$ cat config.mk
export PLATFORM = asap7
export DESIGN_NAME = pipe_hazard_ctrl
export DESIGN_NICKNAME = d
export VERILOG_FILES = /design/src/rtl/pipe_hazard_ctrl.sv
export SDC_FILE = /design/constraint.sdc
export NUM_CORES = 1
export LEC_CHECK = 0
export BUFFER_PORTS_ARGS = -buffer_cell BUFx4_ASAP7_75t_R
export CAP_MARGIN = 20
export CORE_MARGIN = 1.2
export CORE_UTILIZATION = 45
export CORNER = TC
export CTS_CLUSTER_DIAMETER = 30
export DETAILED_ROUTE_END_ITERATION = 8
export PLACE_DENSITY = 0.7
export SLEW_MARGIN = 0
export SYNTH_ARGS = -nofsm -noshare
export SYNTH_HDL_FRONTEND = slang
export SYNTH_SLANG_ARGS = --single-unit
$ cat constraint.sdc
# times in ps, capacitances in fF
create_clock -name clk -period 700 [get_ports clk]
set_input_delay 70 -clock clk [delete_from_list [all_inputs] [get_ports clk]]
set_output_delay 70 -clock clk [all_outputs]
set_load 1 [all_outputs]
$ cat src/rtl/pipe_hazard_ctrl.sv
// Pipeline hazard controller: load-use stall FSM, exception flush sequencing,
// operand forwarding selects and a saturating stall-cycle counter.
module pipe_hazard_ctrl #(
    parameter int REG_AW    = 4,
    parameter int LOAD_LAT  = 1,
    parameter int FLUSH_CYC = 2,
    parameter int CNT_W     = 16
) (
    input  logic              clk,
    input  logic              rst,
    input  logic [REG_AW-1:0] id_rs1,
    input  logic [REG_AW-1:0] id_rs2,
    input  logic              id_rs1_used,
    input  logic              id_rs2_used,
    input  logic [REG_AW-1:0] idex_rd,
    input  logic              idex_wr,
    input  logic              idex_mem_rd,
    input  logic [REG_AW-1:0] exmem_rd,
    input  logic              exmem_wr,
    input  logic              exc_req,
    output logic              pc_halt,
    output logic              buffer_halt,
    output logic              ctrl_bubble,
    output logic              flush,
    output logic              exc_ack,
    output logic              exc_busy,
    output logic [1:0]        fwd_a,
    output logic [1:0]        fwd_b,
    output logic [CNT_W-1:0]  stall_cycles
);

    typedef enum logic [1:0] {
        RUN   = 2'd0,
        STALL = 2'd1,
        FLUSH = 2'd2
    } stateT;

    stateT      state;
    logic [2:0] cnt;
    logic       hazardRs1;
    logic       hazardRs2;
    logic       loadUse;
    logic       haltReq;

    // A load in EX whose destination is read in ID cannot be forwarded in time.
    always_comb begin
        hazardRs1 = id_rs1_used && idex_wr && idex_mem_rd
                    && (id_rs1 == idex_rd) && (idex_rd != '0);
        hazardRs2 = id_rs2_used && idex_wr && idex_mem_rd
                    && (id_rs2 == idex_rd) && (idex_rd != '0);
        loadUse   = hazardRs1 || hazardRs2;
    end

    // Exceptions win over stalls and drop the halts so the PC can be redirected.
    always_comb begin
        haltReq  = 1'b0;
        exc_ack  = 1'b0;
        flush    = 1'b0;
        exc_busy = 1'b0;
        case (state)
            RUN: begin
                if (exc_req)      exc_ack = 1'b1;
                else if (loadUse) haltReq = 1'b1;
            end
            STALL: begin
                if (exc_req) exc_ack = 1'b1;
                else         haltReq = 1'b1;
            end
            FLUSH: begin
                flush    = 1'b1;
                exc_busy = 1'b1;
            end
            default: begin
                haltReq = 1'b0;
            end
        endcase
        pc_halt     = haltReq;
        buffer_halt = haltReq;
        ctrl_bubble = haltReq;
    end

    always_ff @(posedge clk or posedge rst) begin
        if (rst) begin
            state <= RUN;
            cnt   <= 3'd0;
        end else begin
            case (state)
                RUN: begin
                    if (exc_req) begin
                        state <= FLUSH;
                        cnt   <= 3'(FLUSH_CYC);
                    end else if (loadUse && (LOAD_LAT > 1)) begin
                        state <= STALL;
                        cnt   <= 3'(LOAD_LAT - 1);
                    end
                end
                STALL: begin
                    if (exc_req) begin
                        state <= FLUSH;
                        cnt   <= 3'(FLUSH_CYC);
                    end else if (cnt == 3'd1) begin
                        state <= RUN;
                        cnt   <= 3'd0;
                    end else begin
                        cnt <= cnt - 3'd1;
                    end
                end
                FLUSH: begin
                    if (cnt == 3'd1) begin
                        state <= RUN;
                        cnt   <= 3'd0;
                    end else begin
                        cnt <= cnt - 3'd1;
                    end
                end
                default: begin
                    state <= RUN;
                    cnt   <= 3'd0;
                end
            endcase
        end
    end

    // EX/MEM result is younger than MEM/WB, so it takes priority.
    always_comb begin
        fwd_a = 2'b00;
        fwd_b = 2'b00;
        if (id_rs1_used && idex_wr && !idex_mem_rd && (idex_rd == id_rs1) && (idex_rd != '0))
            fwd_a = 2'b10;
        else if (id_rs1_used && exmem_wr && (exmem_rd == id_rs1) && (exmem_rd != '0))
            fwd_a = 2'b01;
        if (id_rs2_used && idex_wr && !idex_mem_rd && (idex_rd == id_rs2) && (idex_rd != '0))
            fwd_b = 2'b10;
        else if (id_rs2_used && exmem_wr && (exmem_rd == id_rs2) && (exmem_rd != '0))
            fwd_b = 2'b01;
    end

    always_ff @(posedge clk or posedge rst) begin
        if (rst)
            stall_cycles <= '0;
        else if (pc_halt && (stall_cycles != '1))
            stall_cycles <= stall_cycles + CNT_W'(1);
    end

endmodule

==> report_table.html, run 1 <==
<table>
<tr><th>Metric</th><th>Value</th></tr>
<tr><th colspan="2">Setup path</th></tr>
<tr><td>Cells traversed along the worst timing path</td><td>BUFx4 &gt; OR4x1 &gt; AND2x2 &gt; AND5x1 &gt; OR3x1 &gt; AND2x2 &gt; BUFx4</td></tr>
<tr><td>Startpoint type of the worst setup path</td><td>primary input</td></tr>
<tr><td>Worst flop-to-flop path startpoint</td><td>stall_cycles[0]$_DFFE_PP0P_</td></tr>
<tr><td>Required time of the worst setup path</td><td>630 ps</td></tr>
<tr><td>Critical Setup Path Class</td><td>in2out</td></tr>
<tr><td>Crit path capture</td><td>buffer_halt</td></tr>
<tr><td>Crit path from</td><td>idex_rd[0]</td></tr>
<tr><td>Largest driver fanout on the critical path</td><td>8</td></tr>
<tr><td>Delay of the slowest cell on the worst path</td><td>50 ps</td></tr>
<tr><td>Flop2flop setup slack</td><td>335 ps</td></tr>
<tr><td>Data arrival time of the critical path</td><td>296 ps</td></tr>
<tr><td>Worst reg-to-reg path cell count</td><td>6</td></tr>
<tr><td>CP endpoint kind</td><td>output port</td></tr>
<tr><td>Cell with the largest stage delay on the worst path</td><td>OR3x1_ASAP7_75t_R</td></tr>
<tr><td>Worst r2r dst</td><td>stall_cycles[12]$_DFFE_PP0P_</td></tr>
<tr><th colspan="2">CTS</th></tr>
<tr><td>Number of hold-repair buffers added at the cts stage</td><td>0</td></tr>
<tr><td>H-Tree Depth</td><td>1</td></tr>
<tr><td>Clock slew at the register clock pins of the worst setup and hold paths</td><td>roughly 35 ps</td></tr>
<tr><td>Root Driver</td><td>BUFx2_ASAP7_75t_R</td></tr>
<tr><td>Insertion delay of the later-clocked pin in the worst-skew pair</td><td>around 47 ps</td></tr>
<tr><td>Post-cts sizing count</td><td>0</td></tr>
<tr><td>Maximum clock path buffer count</td><td>2</td></tr>
<tr><td>TritonCTS clock tree</td><td>built</td></tr>
<tr><td>Clock buffers created by TritonCTS</td><td>3</td></tr>
<tr><td>Number of clock sinks</td><td>21</td></tr>
<tr><td>Post-CTS setup buffers</td><td>0</td></tr>
<tr><th colspan="2">Final layout</th></tr>
<tr><td>Ratio of cells with drive above 1 in the final layout</td><td>40.0%</td></tr>
<tr><td>Post-route cell area</td><td>29.1 um2</td></tr>
<tr><td>Diodes inserted</td><td>0</td></tr>
<tr><td>Layout net count</td><td>260</td></tr>
<tr><td>Layout-stage area growth over the synthesis result</td><td>31.8%</td></tr>
<tr><th colspan="2">Place</th></tr>
<tr><td>RePlAce Congestion</td><td>between 0.5 and 0.6</td></tr>
<tr><td>HPWL Detailed</td><td>412 um</td></tr>
<tr><td>IO Port Bufs</td><td>49</td></tr>
<tr><td>Placement Cell Area</td><td>28.8 um2</td></tr>
<tr><th colspan="2">Logic synthesis</th></tr>
<tr><td>Share of synthesized area occupied by flip-flops and latches</td><td>a little over a third</td></tr>
<tr><td>Cell variety after synth</td><td>26</td></tr>
<tr><td>Cell area after synthesis</td><td>approximately 22 um2</td></tr>
<tr><td>Average cell area after synthesis</td><td>0.130 um2</td></tr>
<tr><td>Yosys warnings</td><td>1</td></tr>
<tr><td>Flip-flop and latch count after synthesis</td><td>21</td></tr>
<tr><td>Number of instances in the synthesized netlist</td><td>170</td></tr>
<tr><th colspan="2">Status</th></tr>
<tr><td>Result of the run</td><td>finished, final reports clean</td></tr>
<tr><th colspan="2">Timing</th></tr>
<tr><td>Worst Tran Pin Value</td><td>186 ps</td></tr>
<tr><td>Clock period minus worst slack</td><td>366 ps</td></tr>
<tr><td>RSZ-0062 raised after global routing</td><td>no</td></tr>
<tr><td>Tcrit/Tclk final</td><td>52.2%</td></tr>
<tr><td>Relative max-transition margin</td><td>41.9%</td></tr>
<tr><td>Highest achievable clock rate</td><td>2740 MHz</td></tr>
<tr><td>Finish-stage setup viols</td><td>0</td></tr>
<tr><td>Setup_tns</td><td>0 ps</td></tr>
<tr><td>Max Transition Viols Final</td><td>0</td></tr>
<tr><td>Number of failing hold endpoints at the final stage</td><td>0</td></tr>
<tr><td>Setup Skew</td><td>4.12 ps</td></tr>
<tr><th colspan="2">Worst hold path</th></tr>
<tr><td>Worst hold-check path type</td><td>reg2reg</td></tr>
<tr><td>Count of cells along the worst hold path</td><td>1</td></tr>
<tr><th colspan="2">Floorplanning</th></tr>
<tr><td>Horizontal extent of the die</td><td>9.40 um</td></tr>
<tr><td>Die area</td><td>88.4 um2</td></tr>
<tr><td>Cell row count</td><td>25</td></tr>
<tr><td>Num ports</td><td>50</td></tr>
<tr><td>Y dimension of the die</td><td>9.40 um</td></tr>
<tr><td>Core area</td><td>46.7 um2</td></tr>
<tr><td>Initial core utilization</td><td>47.3%</td></tr>
<tr><th colspan="2">Route</th></tr>
<tr><td>Detailed Routing Iterations Pass 1</td><td>3</td></tr>
<tr><td>Wire length reported by the detailed router</td><td>498 um</td></tr>
<tr><td>Post-route ant nets</td><td>0</td></tr>
<tr><td>Avg Vias per Cell</td><td>between 6 and 7</td></tr>
<tr><td>DRC violation count after routing</td><td>0</td></tr>
<tr><td>DR WL/cell</td><td>between 1.5 and 2 um</td></tr>
<tr><td>Vias after detailed routing</td><td>1,765</td></tr>
<tr><td>Drt initial violations</td><td>24</td></tr>
<tr><th colspan="2">GRT</th></tr>
<tr><td>Pin count of the biggest net entering global routing</td><td>22</td></tr>
<tr><td>First-pass GRT wire length</td><td>~800 um</td></tr>
<tr><td>Via count of the first global-routing pass</td><td>1,758</td></tr>
<tr><td>Total routing usage reported by global routing</td><td>6.99%</td></tr>
<tr><td>Congestion Overflow GR</td><td>0</td></tr>
<tr><th colspan="2">Power and ir drop</th></tr>
<tr><td>Peak supply drop</td><td>0.780 mV</td></tr>
<tr><td>Leakage power</td><td>24.3 nW</td></tr>
<tr><td>Total power divided by cell area</td><td>3090 nW/um2</td></tr>
<tr><th colspan="2">Run</th></tr>
<tr><td>Max cap viols</td><td>0</td></tr>
</table>
-- area by class of cell --
type                       instances  area, um2
timing repair buffer              49       5.00
clock buffer                       4      0.292
multi-input combinational        109       12.1
sequential                        21       7.96
tie                               21      0.919
fill                             274       17.6
tap                               50       1.46
inverter                          31       1.36
-- cell usage after synthesis --
library cell / n / share of area [%]
INVx1_ASAP7_75t_R: 31 / 6.1
DFFASRHQNx1_ASAP7_75t_R: 21 / 36
XNOR2x2_ASAP7_75t_R: 19 / 14
OR3x1_ASAP7_75t_R: 13 / 5.2
OR4x1_ASAP7_75t_R: 12 / 5.5
AND4x1_ASAP7_75t_R: 10 / 4.6
AO21x1_ASAP7_75t_R: 9 / 3.6
AND2x2_ASAP7_75t_R: 7 / 2.8
BUFx2_ASAP7_75t_R: 7 / 2.3
OA211x2_ASAP7_75t_R: 6 / 3.2
AND3x1_ASAP7_75t_R: 5 / 2.0
NAND2x1_ASAP7_75t_R: 5 / 2.0
OA21x2_ASAP7_75t_R: 5 / 2.3
NOR2x1_ASAP7_75t_R: 4 / 1.6
OR5x1_ASAP7_75t_R: 3 / 1.6
AND5x1_ASAP7_75t_R: 2 / 1.1
OR2x2_ASAP7_75t_R: 2 / 0.79
AOI22x1_ASAP7_75t_R: 1 / 0.66
BUFx3_ASAP7_75t_R: 1 / 0.40
NAND3x1_ASAP7_75t_R: 1 / 0.73
NOR3x1_ASAP7_75t_R: 1 / 0.73
OA222x2_ASAP7_75t_R: 1 / 0.79
OAI21x1_ASAP7_75t_R: 1 / 0.53
TIEHIx1_ASAP7_75t_R: 1 / 0.20
XNOR2x1_ASAP7_75t_R: 1 / 0.79
XOR2x2_ASAP7_75t_R: 1 / 0.73
-- where the power goes --
| group | leakage [nW] | switching (mW) | internal (mW) |
|---|---|---|---|
| sequential | 3.16 | 0.00530 | 0.0273 |
| clock | 0.273 | 0.0108 | 0.00585 |
| combinational | 20.9 | 0.0173 | 0.0234 |
| total | 24.3 | 0.0333 | 0.0566 |
-- worst min path at each step --
stage                                       from                           end  slack (ps)
finish              stall_cycles[15]$_DFFE_PP0P_  stall_cycles[15]$_DFFE_PP0P_          62
global route                             exc_req          state[1]$_DFFE_PP0P_          64
CTS                 stall_cycles[15]$_DFFE_PP0P_  stall_cycles[15]$_DFFE_PP0P_          62
detailed placement  stall_cycles[15]$_DFFE_PP0P_  stall_cycles[15]$_DFFE_PP0P_          64
global placement    stall_cycles[15]$_DFFE_PP0P_  stall_cycles[15]$_DFFE_PP0P_          62
floorplan           stall_cycles[15]$_DFFE_PP0P_  stall_cycles[15]$_DFFE_PP0P_          59
-- metal layers --
| layer | vias to the layer above | track usage, % | wire length (um) |
|---|---|---|---|
| M7 | - | 0 | 0 |
| M6 | 0 | 0 | 0 |
| M5 | 0 | 2.12 | 15 |
| M4 | 24 | 3.24 | 50 |
| M3 | 97 | 14.9 | 251 |
| M2 | 955 | 13.5 | 180 |
| M1 | 689 | - | - |
-- logic make-up (layout without fill, tap and decap cells) --
logic type	Yosys count	count (layout)	share of synthesized area, %
AO/OA/AOI/OAI	23	23	11.0
XOR/XNOR	21	21	15.3
buffers and inverters	39	84	8.85
flip-flops	21	21	36.1
other	1	21	0.198
AND/OR/NAND/NOR	65	65	28.5
-- placed cells by master (no fill, tap or decap), drive strengths merged --
master,netlist,routed
BUF,8,53
INV,31,31
DFFASRHQN,21,21
TIEHI,1,21
XNOR2,20,20
OR3,13,13
OR4,12,12
AND4,10,10
AO21,9,9
AND2,7,7
OA211,6,6
AND3,5,5
NAND2,5,5
OA21,5,5
NOR2,4,4
OR5,3,3
AND5,2,2
OR2,2,2
AOI22,1,1
OA222,1,1
NOR3,1,1
XOR2,1,1
OAI21,1,1
NAND3,1,1
-- per-stage QoR --
step,utilization (%),cells,hold slack (ps),worst slack (ps),power (mW)
final,62.4,285,62.4,334,0.0899
after global routing,62.4,285,64.4,325,0.0934
after CTS,62.4,285,62.0,335,0.0902
after detailed placement,61.8,281,63.8,336,0.0740
after global placement,61.8,281,61.5,338,0.0731
after floorplan,-,190,59.0,368,0.0645
-- worst max-delay path: cells and delay by family --
family / cells / cell delay [ps]
buffers and inverters: 2 / 51
and+or+nand+nor: 5 / 173
-- registers in the layout, summed over array words and instances, names as in the netlist --
name	cells
stall_cycles	16
cnt	3
state	2
(Power assumes the default switching activity.)
==> run 2, diff against run 1 <==
--- a/config.mk
+++ b/config.mk
@@ -5,6 +5,7 @@
 export SDC_FILE = /design/constraint.sdc
 export NUM_CORES = 1
 export LEC_CHECK = 0
+export ABC_AREA = 1
 export BUFFER_PORTS_ARGS = -buffer_cell BUFx4_ASAP7_75t_R
 export CAP_MARGIN = 20
 export CORE_MARGIN = 1.2
@@ -12,7 +13,7 @@
 export CORNER = TC
 export CTS_CLUSTER_DIAMETER = 30
 export DETAILED_ROUTE_END_ITERATION = 8
-export PLACE_DENSITY = 0.7
+export PLACE_DENSITY = 0.68
 export SLEW_MARGIN = 0
 export SYNTH_ARGS = -nofsm -noshare
 export SYNTH_HDL_FRONTEND = slang
==> constraint.sdc (replaced) <==
# times in ps, capacitances in fF
create_clock -name clk -period 380 [get_ports clk]
set_input_delay 38 -clock clk [delete_from_list [all_inputs] [get_ports clk]]
set_output_delay 38 -clock clk [all_outputs]
set_load 1 [all_outputs]
==> run 2 against run 1 <==
  * Die area grew 22%
  * Power rose by 110%
  * Area after synthesis rose by 30%
  * Register-to-register slack worse by 270 ps
  * Synthesized cell count rose by 29%
  * Clock skew up 2.1 ps
  * First-iteration DRC count up 13%
  * Clock power rose by 150%
  * Sequential power up 110%
  * Global-route usage down 0.98 points
  * Largest cell class unchanged
  * Largest power group unchanged
==> report_table.html, run 2 <==
<table>
<tr><th>Metric</th><th>Value</th></tr>
<tr><th colspan="2">Status</th></tr>
<tr><td>Result of the run</td><td>finished, final reports clean</td></tr>
<tr><th colspan="2">Final layout</th></tr>
<tr><td>Layout-stage area growth over the synthesis result</td><td>26.6%</td></tr>
<tr><td>Most common cell after layout, fill and taps aside</td><td>BUFx4_ASAP7_75t_R</td></tr>
<tr><td>Ratio of cells with drive above 1 in the final layout</td><td>42.0% (+2.0 points)</td></tr>
<tr><td>Commonest cells after routing, fill and taps aside</td><td>BUFx4_ASAP7_75t_R, INVx1_ASAP7_75t_R, XOR2x2_ASAP7_75t_R</td></tr>
<tr><td>Max reg flops</td><td>16 (unchanged)</td></tr>
<tr><td>Largest regs</td><td>stall_cycles (16), cnt (3), state (2)</td></tr>
<tr><td>Utilization after layout</td><td>60.7% (-1.7 points)</td></tr>
<tr><td>Most flop-heavy register</td><td>stall_cycles</td></tr>
<tr><td>Layout net count</td><td>313 (+20%)</td></tr>
<tr><td>Diodes inserted</td><td>0 (unchanged)</td></tr>
<tr><th colspan="2">CTS</th></tr>
<tr><td>TritonCTS clock tree</td><td>built</td></tr>
<tr><td>Post-cts sizing count</td><td>0 (unchanged)</td></tr>
<tr><td>Clock slew at the register clock pins of the worst setup and hold paths</td><td>36 ps (about the same)</td></tr>
<tr><td>Maximum clock path buffer count</td><td>2 (unchanged)</td></tr>
<tr><td>Number of clock sinks</td><td>21 (unchanged)</td></tr>
<tr><td>Clock buffers created by TritonCTS</td><td>3 (unchanged)</td></tr>
<tr><td>Post-CTS setup buffers</td><td>0 (unchanged)</td></tr>
<tr><td>Root Driver</td><td>BUFx2_ASAP7_75t_R</td></tr>
<tr><td>Insertion delay of the later-clocked pin in the worst-skew pair</td><td>50 ps (+2 ps)</td></tr>
<tr><td>Number of hold-repair buffers added at the cts stage</td><td>0 (unchanged)</td></tr>
<tr><td>H-Tree Depth</td><td>1 (unchanged)</td></tr>
<tr><th colspan="2">Timing</th></tr>
<tr><td>Clock period minus worst slack</td><td>360 ps</td></tr>
<tr><td>Finish-stage setup viols</td><td>0 (unchanged)</td></tr>
<tr><td>Highest achievable clock rate</td><td>2780 MHz</td></tr>
<tr><td>Number of failing hold endpoints at the final stage</td><td>0 (unchanged)</td></tr>
<tr><td>Setup Skew</td><td>6.22 ps (+2.10 ps)</td></tr>
<tr><td>RSZ-0062 raised after global routing</td><td>no</td></tr>
<tr><td>Worst Tran Pin Value</td><td>180 ps (-6.46 ps)</td></tr>
<tr><td>Max Transition Viols Final</td><td>0 (unchanged)</td></tr>
<tr><td>Setup_tns</td><td>0 ps (unchanged)</td></tr>
<tr><td>Relative max-transition margin</td><td>43.9% (+2.0 points)</td></tr>
<tr><td>Tcrit/Tclk final</td><td>94.6%</td></tr>
<tr><th colspan="2">Power and ir drop</th></tr>
<tr><td>Leakage power</td><td>31.0 nW (+27%)</td></tr>
<tr><td>Internal cell power</td><td>124 uW (+120%)</td></tr>
<tr><td>Total power divided by cell area</td><td>5280 nW/um2 (+71%)</td></tr>
<tr><td>Sw power</td><td>66.9 uW (+100%)</td></tr>
<tr><td>Peak supply drop</td><td>1.21 mV (+55%)</td></tr>
<tr><td>Gate power share</td><td>42.8% (-2.4 points)</td></tr>
<tr><td>Seq pwr share</td><td>35.8% (-0.5 points)</td></tr>
<tr><td>Proportion of power drawn by the clock network</td><td>21.4% (+2.9 points)</td></tr>
<tr><td>Sw Ratio</td><td>35.0% (-2.1 points)</td></tr>
<tr><th colspan="2">Floorplanning</th></tr>
<tr><td>Num ports</td><td>50 (unchanged)</td></tr>
<tr><td>Core area</td><td>59.6 um2 (+28%)</td></tr>
<tr><td>Horizontal extent of the die</td><td>10.4 um (+10%)</td></tr>
<tr><td>Cell row count</td><td>28 (+12%)</td></tr>
<tr><td>Initial core utilization</td><td>48.0% (+0.66 points)</td></tr>
<tr><td>Y dimension of the die</td><td>10.4 um (+10%)</td></tr>
<tr><td>Die area</td><td>108 um2 (+22%)</td></tr>
<tr><th colspan="2">Setup path</th></tr>
<tr><td>CP delay by family, top</td><td>buffers and inverters</td></tr>
<tr><td>CP endpoint kind</td><td>output port</td></tr>
<tr><td>Cells traversed along the worst timing path</td><td>INVx1 &gt; NOR2x1 &gt; NAND2x1 &gt; NOR2x1 &gt; AOI21x1 &gt; INVx1 &gt; BUFx4</td></tr>
<tr><td>Startpoint type of the worst setup path</td><td>flop</td></tr>
<tr><td>Critical Setup Path Class</td><td>reg2out</td></tr>
<tr><td>Largest driver fanout on the critical path</td><td>8 (unchanged)</td></tr>
<tr><td>Data arrival time of the critical path</td><td>322 ps (+26 ps)</td></tr>
<tr><td>Required time of the worst setup path</td><td>342 ps (-288 ps)</td></tr>
<tr><td>Delay of the slowest cell on the worst path</td><td>84 ps (+34 ps)</td></tr>
<tr><td>Cell with the largest stage delay on the worst path</td><td>DFFASRHQNx1_ASAP7_75t_R</td></tr>
<tr><td>Total buffers and inverters traversed by the critical path</td><td>3 (+1)</td></tr>
<tr><th colspan="2">Logic synthesis</th></tr>
<tr><td>Yosys warnings</td><td>1 (unchanged)</td></tr>
<tr><td>Cell variety after synth</td><td>28 (+7.7%)</td></tr>
<tr><td>Cell area after synthesis</td><td>28.6 um2 (+30%)</td></tr>
<tr><td>Synthesized-area fraction occupied by ao, oa, aoi and oai cells</td><td>13.3% (+2.3 points)</td></tr>
<tr><td>Basic-gate share of the synthesized area counting and, or, nand and nor cells</td><td>34.2% (+5.7 points)</td></tr>
<tr><td>Biggest area contributors in the synthesized netlist</td><td>DFFASRHQNx1_ASAP7_75t_R, XOR2x2_ASAP7_75t_R, NAND2x2_ASAP7_75t_R, OAI21x1_ASAP7_75t_R, NAND2x1_ASAP7_75t_R</td></tr>
<tr><td>Library cell with the largest summed area after synthesis</td><td>DFFASRHQNx1_ASAP7_75t_R</td></tr>
<tr><td>Most frequent cell after synthesis</td><td>INVx1_ASAP7_75t_R</td></tr>
<tr><td>Fraction of post-synthesis cell area in the top cell type by area</td><td>27.8% (-8.2 points)</td></tr>
<tr><td>Flip-flop and latch count after synthesis</td><td>21 (unchanged)</td></tr>
<tr><td>Commonest cells in the synthesized netlist</td><td>INVx1_ASAP7_75t_R, XOR2x2_ASAP7_75t_R, DFFASRHQNx1_ASAP7_75t_R, NAND2x1_ASAP7_75t_R, NOR2x1_ASAP7_75t_R</td></tr>
<tr><td>Average cell area after synthesis</td><td>0.131 um2 (+0.54%)</td></tr>
<tr><td>Number of instances in the synthesized netlist</td><td>219 (+29%)</td></tr>
<tr><td>Xor-xnor portion of the synthesized cell area</td><td>16.8% (+1.5 points)</td></tr>
<tr><td>Share of synthesized area occupied by flip-flops and latches</td><td>27.8% (-8.2 points)</td></tr>
<tr><td>Largest family of logic cells by synthesized area</td><td>simple AND/OR/NAND/NOR gates</td></tr>
<tr><td>Adder and majority gate portion of the synthesized area</td><td>0% (unchanged)</td></tr>
<tr><td>Share of synthesized flip-flops with an asynchronous set or reset</td><td>100% (unchanged)</td></tr>
<tr><td>Synth Flop Type</td><td>DFFASRHQNx1_ASAP7_75t_R</td></tr>
<tr><th colspan="2">GRT</th></tr>
<tr><td>Pin count of the biggest net entering global routing</td><td>22 (unchanged)</td></tr>
<tr><td>First-pass GRT wire length</td><td>849 um (+6.0%)</td></tr>
<tr><td>Via count of the first global-routing pass</td><td>1,890 (+7.5%)</td></tr>
<tr><td>Total routing usage reported by global routing</td><td>6.00% (-0.98 points)</td></tr>
<tr><td>Congestion Overflow GR</td><td>0 (unchanged)</td></tr>
<tr><th colspan="2">Route</th></tr>
<tr><td>Avg Vias per Cell</td><td>5.52 (-11%)</td></tr>
<tr><td>Wire length reported by the detailed router</td><td>496 um (-0.40%)</td></tr>
<tr><td>Routed length on M2</td><td>195 um (+8.3%)</td></tr>
<tr><td>DRC violation count after routing</td><td>0 (unchanged)</td></tr>
<tr><td>Amount of wire on M4 after detailed routing</td><td>34 um (-32%)</td></tr>
<tr><td>DR WL/cell</td><td>1.44 um (-17%)</td></tr>
<tr><td>Vias after detailed routing</td><td>1,898 (+7.5%)</td></tr>
<tr><td>Detailed Routing Iterations Pass 1</td><td>3 (unchanged)</td></tr>
<tr><td>Drt initial violations</td><td>27 (+13%)</td></tr>
<tr><td>Detailed-routed wire length on M3</td><td>234 um (-6.8%)</td></tr>
<tr><td>Post-route ant nets</td><td>0 (unchanged)</td></tr>
<tr><th colspan="2">Place</th></tr>
<tr><td>RePlAce Congestion</td><td>0.551 (+4.6%)</td></tr>
<tr><td>HPWL Detailed</td><td>421 um (+2.0%)</td></tr>
<tr><td>IO Port Bufs</td><td>49 (unchanged)</td></tr>
<tr><th colspan="2">Worst hold path</th></tr>
<tr><td>Worst hold-check path type</td><td>in2reg</td></tr>
<tr><th colspan="2">Run</th></tr>
<tr><td>Max cap viols</td><td>0 (unchanged)</td></tr>
</table>
run 2: changes by cell type after synthesis, moves of 12 or more:
cell,change
NAND2x1_ASAP7_75t_R,+16
NAND2x2_ASAP7_75t_R,+19
OAI21x1_ASAP7_75t_R,+19
XOR2x2_ASAP7_75t_R,+22
XNOR2x2_ASAP7_75t_R,-12
NOR2x1_ASAP7_75t_R,+17
run 2: final timing paths:
| kind | startpoint | endpoint | slack (ps) | cells past startpoint |
|---|---|---|---|---|
| min reg2reg | stall_cycles[14]$_DFFE_PP0P_ | stall_cycles[14]$_DFFE_PP0P_ | 60 | 1 |
| max reg2reg | stall_cycles[0]$_DFFE_PP0P_ | stall_cycles[8]$_DFFE_PP0P_ | 67 | 9 |
| min | exc_req | cnt[1]$_DFFE_PP0P_ | 21 | 2 |
| min in group asynchronous | rst | stall_cycles[1]$_DFFE_PP0P_ | 35 | 2 |
| max | state[1]$_DFFE_PP0P_ | buffer_halt | 20 | 7 |
| max in group asynchronous | rst | stall_cycles[14]$_DFFE_PP0P_ | 312 | 2 |
run 2: logic make-up after synthesis:
logic type	Yosys count
compound gates	33
xor+xnor	30
buf+inv	43
flops	21
other cells	1
simple gates	91
run 2: through the flow:
step	power, mW	setup slack (ps)	cells	area, um2	hold WS, ps
finish	0.191	20.4	344	36.2	21.0
global route	0.198	2.84	344	36.2	19.2
CTS	0.192	17.0	344	36.2	19.9
detailed placement	0.152	67.2	340	35.8	63.4
global placement	0.152	74.3	340	35.8	62.7
floorplan	0.129	87.8	239	29.5	52.1
run 2: final cells by class:
class / count / area, um2
tap: 56 / 1.63
fill: 355 / 23.4
sequential: 21 / 7.96
multi-input combinational: 154 / 18.4
clock buffer: 4 / 0.423
inverter: 36 / 1.59
timing repair buffer: 52 / 5.26
tie: 21 / 0.919
run 2: power by group through the flow:
stage / Clock, mW / Combinational [mW] / Sequential (mW)
finish: 0.0408 / 0.0818 / 0.0684
global route: 0.0429 / 0.0861 / 0.0691
floorplan: 0 / 0.0601 / 0.0688
detailed placement: 0 / 0.0820 / 0.0702
global placement: 0 / 0.0818 / 0.0700
CTS: 0.0412 / 0.0823 / 0.0684
run 2: layer usage:
| layer | part of all wire (%) | global-route usage [%] | up-vias |
|---|---|---|---|
| M1 | - | - | 786 |
| M7 | 0 | 0 | - |
| M2 | 39 | 13.2 | 1001 |
| M6 | 0 | 0 | 0 |
| M4 | 6.9 | 1.96 | 32 |
| M3 | 47 | 11.2 | 79 |
| M5 | 6.5 | 2.99 | 0 |
